**config.mk**
```make
export PLATFORM = asap7
export DESIGN_NAME = debounce_bank
export DESIGN_NICKNAME = d
export VERILOG_FILES = /design/src/rtl/debounce_pkg.sv /design/src/rtl/debounce_ch.sv /design/src/rtl/debounce_bank.sv
export SDC_FILE = /design/constraint.sdc
export NUM_CORES = 1
export LEC_CHECK = 0
export BUFFER_PORTS_ARGS = -buffer_cell BUFx2_ASAP7_75t_R
export CORE_MARGIN = 1.5
export CORE_UTILIZATION = 50
export CORNER = WC
export DETAILED_ROUTE_END_ITERATION = 10
export PLACE_DENSITY = 0.72
export REMOVE_ABC_BUFFERS = 1
export SLEW_MARGIN = 5
export SYNTH_ARGS = -nofsm -noshare
export SYNTH_HDL_FRONTEND = slang
export SYNTH_SLANG_ARGS = --single-unit
```
**constraint.sdc**
```tcl
# times in ps, capacitances in fF
create_clock -name clk -period 430 [get_ports clk]
set_input_delay 43 -clock clk [delete_from_list [all_inputs] [get_ports clk]]
set_output_delay 43 -clock clk [all_outputs]
set_load 2 [all_outputs]
```
**src/rtl/debounce_pkg.sv**
```systemverilog
// Shared types and helpers for the debounce_bank slice.
package debounce_pkg;

  typedef enum logic [1:0] {
    IDLE,
    HOLD,
    REPEAT
  } rep_state_t;

  function automatic int unsigned cnt_width(input int unsigned n);
    return $clog2(n + 1);
  endfunction

  function automatic int unsigned max_u(input int unsigned a, input int unsigned b);
    return (a > b) ? a : b;
  endfunction

endpackage

```
**src/rtl/debounce_ch.sv**
```systemverilog
// One debounce channel: synchroniser, integrator, edge pulses and optional auto-repeat.
// Auto-repeat FSM is built only when DEBOUNCE_REPEAT_EN is defined.
module debounce_ch
  import debounce_pkg::*;
#(
  parameter int unsigned SYNC_STAGES   = 2,
  parameter int unsigned STABLE_CYCLES = 1_000_000
`ifdef DEBOUNCE_REPEAT_EN
  ,
  parameter int unsigned HOLD_CYCLES   = 50_000_000,
  parameter int unsigned REPEAT_CYCLES = 10_000_000
`endif
) (
  input  logic clk,
  input  logic reset,
  input  logic din,
  output logic clean,
  output logic rise_pulse,
  output logic fall_pulse,
  output logic repeat_pulse
);

  localparam int unsigned CNT_W = cnt_width(STABLE_CYCLES);
  localparam logic [CNT_W-1:0] CNT_LAST = CNT_W'(STABLE_CYCLES - 1);

  logic [SYNC_STAGES-1:0] sync_q;
  logic [CNT_W-1:0]       cnt_q;
  logic                   samp_c;
  logic                   flip_c;
  logic                   rise_c;
  logic                   fall_c;

  assign samp_c = sync_q[SYNC_STAGES-1];
  // The output flips on the STABLE_CYCLES-th consecutive differing sample.
  assign flip_c = (samp_c != clean) && (cnt_q == CNT_LAST);
  assign rise_c = flip_c & samp_c;
  assign fall_c = flip_c & ~samp_c;

  always_ff @(posedge clk) begin
    if (reset) begin
      sync_q     <= '0;
      cnt_q      <= '0;
      clean      <= 1'b0;
      rise_pulse <= 1'b0;
      fall_pulse <= 1'b0;
    end else begin
      sync_q     <= {sync_q[SYNC_STAGES-2:0], din};
      rise_pulse <= rise_c;
      fall_pulse <= fall_c;
      if (samp_c == clean || flip_c) begin
        cnt_q <= '0;
      end else begin
        cnt_q <= cnt_q + CNT_W'(1);
      end
      if (flip_c) begin
        clean <= samp_c;
      end
    end
  end

`ifdef DEBOUNCE_REPEAT_EN
  localparam int unsigned HOLD_W = cnt_width(max_u(HOLD_CYCLES, REPEAT_CYCLES));
  localparam logic [HOLD_W-1:0] HOLD_LAST   = HOLD_W'(HOLD_CYCLES - 1);
  localparam logic [HOLD_W-1:0] REPEAT_LAST = HOLD_W'(REPEAT_CYCLES - 1);

  rep_state_t        rep_state;
  logic [HOLD_W-1:0] hold_cnt;

  // Release wins over any repeat due in the same cycle.
  always_ff @(posedge clk) begin
    if (reset) begin
      rep_state    <= IDLE;
      hold_cnt     <= '0;
      repeat_pulse <= 1'b0;
    end else begin
      repeat_pulse <= 1'b0;
      hold_cnt     <= hold_cnt + HOLD_W'(1);
      if (fall_c) begin
        rep_state <= IDLE;
        hold_cnt  <= '0;
      end else begin
        case (rep_state)
          IDLE: begin
            hold_cnt <= '0;
            if (rise_c) begin
              rep_state <= HOLD;
            end
          end
          HOLD: begin
            if (hold_cnt == HOLD_LAST) begin
              rep_state    <= REPEAT;
              hold_cnt     <= '0;
              repeat_pulse <= 1'b1;
            end
          end
          REPEAT: begin
            if (hold_cnt == REPEAT_LAST) begin
              hold_cnt     <= '0;
              repeat_pulse <= 1'b1;
            end
          end
          default: begin
            rep_state <= IDLE;
            hold_cnt  <= '0;
          end
        endcase
      end
    end
  end
`else
  assign repeat_pulse = 1'b0;
`endif

endmodule

```
**src/rtl/debounce_bank.sv**
```systemverilog
// Multi-channel debouncer for board buttons/switches; active-low pins are flipped by INVERT_MASK.
// Define DEBOUNCE_REPEAT_EN to build the per-channel auto-repeat strobe.
module debounce_bank
  import debounce_pkg::*;
#(
  parameter int unsigned     N_CH          = 5,
  parameter int unsigned     SYNC_STAGES   = 2,
  parameter int unsigned     STABLE_CYCLES = 1_000_000,
  parameter logic [N_CH-1:0] INVERT_MASK   = '0,
  parameter int unsigned     HOLD_CYCLES   = 50_000_000,
  parameter int unsigned     REPEAT_CYCLES = 10_000_000
) (
  input  logic            clk,
  input  logic            reset,
  input  logic [N_CH-1:0] noisy_in,
  output logic [N_CH-1:0] clean_out,
  output logic [N_CH-1:0] rise_pulse,
  output logic [N_CH-1:0] fall_pulse,
  output logic [N_CH-1:0] repeat_pulse
);

  logic [N_CH-1:0] level_c;

  assign level_c = noisy_in ^ INVERT_MASK;

`ifndef DEBOUNCE_REPEAT_EN
  localparam int unsigned unused_repeat_cfg = HOLD_CYCLES + REPEAT_CYCLES;
`endif

  for (genvar i = 0; i < N_CH; i++) begin : g_ch
    debounce_ch #(
      .SYNC_STAGES  (SYNC_STAGES),
      .STABLE_CYCLES(STABLE_CYCLES)
`ifdef DEBOUNCE_REPEAT_EN
      ,
      .HOLD_CYCLES  (HOLD_CYCLES),
      .REPEAT_CYCLES(REPEAT_CYCLES)
`endif
    ) u_ch (
      .clk         (clk),
      .reset       (reset),
      .din         (level_c[i]),
      .clean       (clean_out[i]),
      .rise_pulse  (rise_pulse[i]),
      .fall_pulse  (fall_pulse[i]),
      .repeat_pulse(repeat_pulse[i])
    );
  end

endmodule

```
==> impl_metrics.py, run 1 <==
metrics = {
    "power_and_ir_drop": {
        "power_leakage_nw": 1240,
        "power.density_nw_per_um2": 6330,
        "ir_drop_mv": 2.84,
        "finalPower_w": 0.000585,
    },
    "worst_setup_path": {
        "crit_required_ps": 532,
        "endpoint_kind": "flip-flop",
        "worstPathArrival_ps": 539,
        "crit_fanout": 5,
        "path_class": "reg -> reg",
        "start_kind": "flip-flop",
    },
    "drt": {
        "viasPerCell": 6.41,
        "routed_wirelength_um": 1200,
        "firstDrtPassIters": 3,
        "wl_per_cell_um": 1.53,
        "dr.first_iter.drc_count": 89,
        "drc_errors": 0,
        "ant_nets": 0,
        "vias": 5005,
    },
    "run_status": {
        "violations": "setup timing",
        "outcome": "finished, violations left",
    },
    "die": {
        "boundaryPins": 27,
        "start_util_pct": 51.6,
        "num_rows": 45,
        "die_h_um": 15.5,
        "dieArea_um2": 240,
        "coreArea_um2": 151,
        "dieWidth_um": 15.5,
    },
    "grt": {
        "track_usage_pct": 6.14,
        "grt_pass1_vias": 4737,
        "grt_max_degree": 18,
        "grt-ovfl-total": 0,
        "grt_pass1_wl_um": 1990,
    },
    "layout": {
        "area_delta_synth_final_pct": 18.7,
        "diodes": 0,
        "fin_nets": 687,
        "drive_above_1_share_pct": 37.6,
    },
    "timing": {
        "setup_violations": 4,
        "clock_skew_ps": 7.85,
        "hold_violations": 0,
        "worst_pin_slew_ps": 181,
        "setup_ws_ps": -7.14,
        "grt_setup_unrepaired": "true",
        "fin_setup_tns_ps": -14.4,
        "slew_headroom_pct": 43.6,
        "finalMaxSlewViolations": 0,
        "fmax_ghz": 2.29,
        "timing.final.crit_share_pct": 102,
        "period_needed_ps": 437,
    },
    "synth": {
        "ys_seq_area_share_pct": 46.8,
        "synth_area_um2": 77.8,
        "synth.distinct_cells": 29,
        "yosysTopAreaCellShare_pct": 46.8,
        "syn-instance-count": 570,
        "synth-seq-cells": 125,
        "synthArstFlopShare_pct": 0,
        "syn_area_per_cell_um2": 0.137,
        "yosys-top-cells-area": "DFFHQNx1 (47%), AND3x1 (8.8%), NAND2x1 (7.8%)",
        "yosys_most_used_dff": "DFFHQNx1",
        "ys_warn_count": 1,
        "synth.largest_area_cell": "DFFHQNx1",
    },
    "cts": {
        "cts_sinks": 125,
        "clkTransAtPathRegs_ps": 21,
        "cts_tree": "done",
        "htreeDepth": 4,
        "cts_buffer_depth": 2,
        "clock_latency_ps": 123,
        "cts_inserted_buffers": 17,
        "cts-root-buf": "BUFx4",
    },
    "placement": {
        "dp_slack_ps": -13.1,
        "gp_congestion": 0.534,
        "io_buffer_count": 21,
        "hpwl_um": 849,
    },
    "hold_path": {
        "hp-class": "in -> reg",
    },
    "run": {
        "maxCapViolations": 0,
    },
}
==> where the power goes <==
part / switching, W / total [W] / internal, W
clock: 0.000102 / 0.000300 / 0.000197
sequential: 0.000000941 / 0.000274 / 0.000273
combinational: 0.00000515 / 0.0000108 / 0.00000481
==> worst max-delay path: stages, from the launching register on <==
cell and delay, ps:
DFFHQNx1 79, OR5x2 96, OR4x2 83, OR3x2 72, XOR2x2 58, AND2x4 26
==> per-layer routing <==
layer  track usage (%)  wire [µm]  vias up  share of wire, %
M5                1.85         25        0               2.1
M3                12.3        592      187                49
M7                   0          0        -                 0
M2                13.3        504     2660                42
M6                   0          0        0                 0
M1                   -          -     2131                 -
M4                2.47         77       27               6.4
==> synthesized netlist by cell type (2+ instances only) <==
master,instances
DFFHQNx1,125
AND3x1,78
NAND2x1,69
OR3x1,40
INVx1,35
BUFx2,32
OR4x1,29
AND2x2,28
OR2x2,27
XOR2x2,22
OAI21x1,17
NOR2x1,14
OR5x1,8
AND3x2,7
AND4x1,7
OA211x2,5
AND2x4,4
XNOR2x2,4
NOR3x1,3
OA21x2,3
OR4x2,3
AOI21x1,2
BUFx6f,2
==> kinds of logic (layout without fill, tap and decap cells) <==
group	count (synthesis)	in the layout	synth area share, %
AND/OR/NAND/NOR	319	319	37.7
flip-flops	125	125	46.8
buffers and inverters	71	187	5.79
AO/OA/AOI/OAI	28	29	4.22
XOR/XNOR	26	26	5.36
other	1	5	0.0562
==> final cells by class <==
type | count | area [µm²]
clock inverter | 2 | 0.146
clock buffer | 28 | 5.28
timing repair buffer | 122 | 9.11
multi-input combinational | 374 | 37.0
tap | 90 | 2.62
fill | 747 | 58.5
sequential | 125 | 36.5
tie | 5 | 0.219
inverter | 35 | 1.53
==> sequential cells by signal (all words and copies together) (netlist names) <==
name	count
g_ch.u_ch.rise_pulse	5
g_ch.u_ch.fall_pulse	5
g_ch.u_ch.sync_q	10
g_ch.u_ch.clean	5
g_ch.u_ch.cnt_q	100
==> through the flow <==
stage               hold slack, ps  utilization, %  std cells  cell area (µm²)
finish                        7.15            61.2        781             92.4
global route                  6.99            61.2        781             92.4
global placement              71.7            56.3        726             85.0
detailed placement            72.7            56.3        726             85.0
CTS                           2.10            60.8        774             91.8
floorplan                     35.8               -        538             75.0
==> worst paths after layout <==
check	from	endpoint	slack (ps)	depth (start not counted)
worst min register to register	g_ch[4].u_ch.sync_q[0]$_SDFF_PP0_	g_ch[4].u_ch.sync_q[1]$_SDFF_PP0_	68	1
worst max-delay path	g_ch[0].u_ch.cnt_q[3]$_SDFF_PP0_	g_ch[0].u_ch.cnt_q[16]$_SDFF_PP0_	-7	5
worst min-delay path	reset	g_ch[4].u_ch.sync_q[1]$_SDFF_PP0_	7	4
worst max register to register	g_ch[0].u_ch.cnt_q[3]$_SDFF_PP0_	g_ch[0].u_ch.cnt_q[16]$_SDFF_PP0_	-7	5
==> timing repair <==
| action | 4_1_cts | 5_1_grt |
|---|---|---|
| hold buffers | 15 | 1 |
| gates cloned | 1 | 0 |
| resized for setup | 3 | 3 |
| pin swaps | 3 | 14 |
| endpoints found under the setup margin | 9 | 18 |
| setup buffers | 2 | 6 |
| endpoints found under the hold margin | 11 | 1 |
==> cell usage in the layout, fill, tap and decap left out, drive strengths merged, types with 22 or more instances in the layout <==
cell type	n
OR2	28
DFFHQN	125
NAND2	69
AND2	32
AND3	85
OR4	32
BUF	150
XOR2	22
INV	37
OR3	40
No activity file was read; power rests on OpenSTA's default activity.
==> run 2, diff against run 1 <==
Settings changed: CORE_UTILIZATION 50 to 55, PLACE_DENSITY 0.72 to 0.77.
==> run 2 against run 1 <==
  * The flow still finishes with violations (setup timing)
  * Critical path depth rose by 1
  * Clock power rose by 4%
  * Routed wire length rose by 2.5%
  * Combinational power rose by 5%
  * Register-to-register slack got worse by 9 ps
  * Die area fell by 7.4%
  * Total power rose by 1.9%
  * Core utilization rose by 6.5 points
  * First-iteration DRC count rose by 5.6%
  * Cell count rose by 0.38%
  * Clock skew rose by 0.086 ps
  * Critical path type unchanged
==> impl_metrics.py, run 2 (synthesis results as in run 1) <==
metrics = {
    "layout": {
        "final_cell_area_um2": 93.4,
        "largest_reg_flops": 100,
        "drive_above_1_share_pct": 38.1,
        "biggestRegsByFlops": "g_ch.u_ch.cnt_q (100), g_ch.u_ch.sync_q (10)",
        "fin_nets": 692,
        "final_cell_mix": "DFFHQNx1 (125), BUFx2 (111), AND3x1 (78)",
        "final_cells": 784,
        "area_delta_synth_final_pct": 20.0,
        "post-route-util_pct": 67.7,
        "regMostFlops": "g_ch.u_ch.cnt_q",
        "fill_cells": 653,
        "diodes": 0,
        "final_common_cell": "DFFHQNx1",
    },
    "timing": {
        "setup_violations": 11,
        "fin_setup_tns_ps": -85.1,
        "setup_ws_ps": -15.7,
        "hold_violations": 0,
        "timing.final.crit_share_pct": 104,
        "fin_hold_ws_ps": 7.84,
        "slew_headroom_pct": 46.5,
        "fmax_ghz": 2.24,
        "clock_skew_ps": 7.94,
        "grt_setup_unrepaired": "true",
        "finalMaxSlewViolations": 0,
        "period_needed_ps": 446,
        "worst_pin_slew_ps": 171,
    },
    "cts": {
        "cts_buffer_depth": 2,
        "htreeDepth": 4,
        "cts_inserted_buffers": 17,
        "cts-root-buf": "BUFx4",
        "clkTransAtPathRegs_ps": 21,
        "cts_sinks": 125,
        "clock_latency_ps": 123,
        "cts_tree": "done",
    },
    "power_and_ir_drop": {
        "power.density_nw_per_um2": 6390,
        "ir_drop_mv": 3.51,
        "power_leakage_nw": 1280,
    },
    "grt": {
        "grt_max_degree": 18,
        "grt_pass1_wl_um": 2030,
        "track_usage_pct": 6.72,
        "grt-ovfl-total": 0,
        "grt_pass1_vias": 4835,
    },
    "drt": {
        "wl_per_cell_um": 1.57,
        "ant_nets": 0,
        "vias": 5189,
        "dr.first_iter.drc_count": 94,
        "routed_wirelength_um": 1230,
        "firstDrtPassIters": 3,
        "viasPerCell": 6.62,
        "drc_errors": 0,
    },
    "worst_setup_path": {
        "crit_fanout": 4,
        "crit_path_max_incr_delay_ps": 100,
        "path_class": "reg -> reg",
        "start_kind": "flip-flop",
        "cp_slowest_cell": "OR5x2",
        "endpoint_kind": "flip-flop",
        "critPathBufInv": 1,
        "worstPathArrival_ps": 547,
        "crit_required_ps": 531,
        "crit_chain": "OR5x2, OR4x2, BUFx6f, OR4x1, NAND2x1, AND3x2",
        "critPathTopFamily": "simple AND/OR/NAND/NOR gates",
    },
    "die": {
        "die_h_um": 14.9,
        "dieArea_um2": 222,
        "boundaryPins": 27,
        "start_util_pct": 56.4,
        "coreArea_um2": 138,
        "dieWidth_um": 14.9,
        "num_rows": 43,
    },
    "placement": {
        "hpwl_um": 858,
        "dpl_cell_area_um2": 84.8,
        "gp_congestion": 0.512,
        "place_inst": 719,
        "io_buffer_count": 21,
    },
    "run": {
        "maxCapViolations": 0,
    },
    "hold_path": {
        "hp-class": "in -> reg",
    },
    "run_status": {
        "violations": "setup timing",
        "outcome": "finished, violations left",
    },
}
==> run 2: tightest hold or removal path: stages <==
cell and delay, ps:
BUFx2 19, BUFx2 25, BUFx2 42, NOR2x1 20
==> run 2: final timing paths <==
path / from / end / slack, ps / cells past startpoint
worst min register to register: g_ch[0].u_ch.sync_q[0]$_SDFF_PP0_ / g_ch[0].u_ch.sync_q[1]$_SDFF_PP0_ / 66 / 1
worst max-delay path: g_ch[0].u_ch.cnt_q[0]$_SDFF_PP0_ / g_ch[0].u_ch.cnt_q[14]$_SDFF_PP0_ / -16 / 6
worst min-delay path: reset / g_ch[3].u_ch.sync_q[1]$_SDFF_PP0_ / 8 / 4
worst max register to register: g_ch[0].u_ch.cnt_q[0]$_SDFF_PP0_ / g_ch[0].u_ch.cnt_q[14]$_SDFF_PP0_ / -16 / 6
==> run 2: area by class of cell <==
| type | count | area, µm² | area share, % |
|---|---|---|---|
| clock inverters | 6 | 0.437 | 0.468 |
| flip-flops and latches | 125 | 36.5 | 39.0 |
| repair buffers | 126 | 9.75 | 10.4 |
| inverters | 35 | 1.53 | 1.64 |
| well taps | 86 | 2.51 | 2.69 |
| tie cells | 5 | 0.219 | 0.234 |
| multi-input cells | 375 | 37.2 | 39.9 |
| clock buffers | 26 | 5.26 | 5.64 |
==> run 2: through the flow <==
stage / setup slack (ps) / power [W]
final: -15.7 / 0.000596
after global routing: -24.6 / 0.000609
after CTS: -12.7 / 0.000598
after detailed placement: -15.6 / 0.000292
after global placement: -12.5 / 0.000292
after floorplan: -38.5 / 0.000289
==> run 2: routing by layer <==
metal  track usage [%]  routed length [µm]
M7                   0                   0
M2                14.3                 493
M5                2.09                  25
M3                13.7                 633
M4                2.65                  76
M6                   0                   0
==> run 2: power by group <==
part           total (W)  switching [W]  leakage (nW)  internal [W]
clock           0.000311       0.000108           115      0.000203
combinational  0.0000113     0.00000538           845    0.00000507
sequential      0.000274    0.000000903           316      0.000273
==> run 2: timing repair <==
action                     4_1_cts  5_1_grt
pin swaps                       10       22
cloned                           1        1
resized for setup                3       11
setup buffers                    6        9
hold endpoints to repair        11        2
hold buffers                    14        2
setup endpoints to repair       22       29
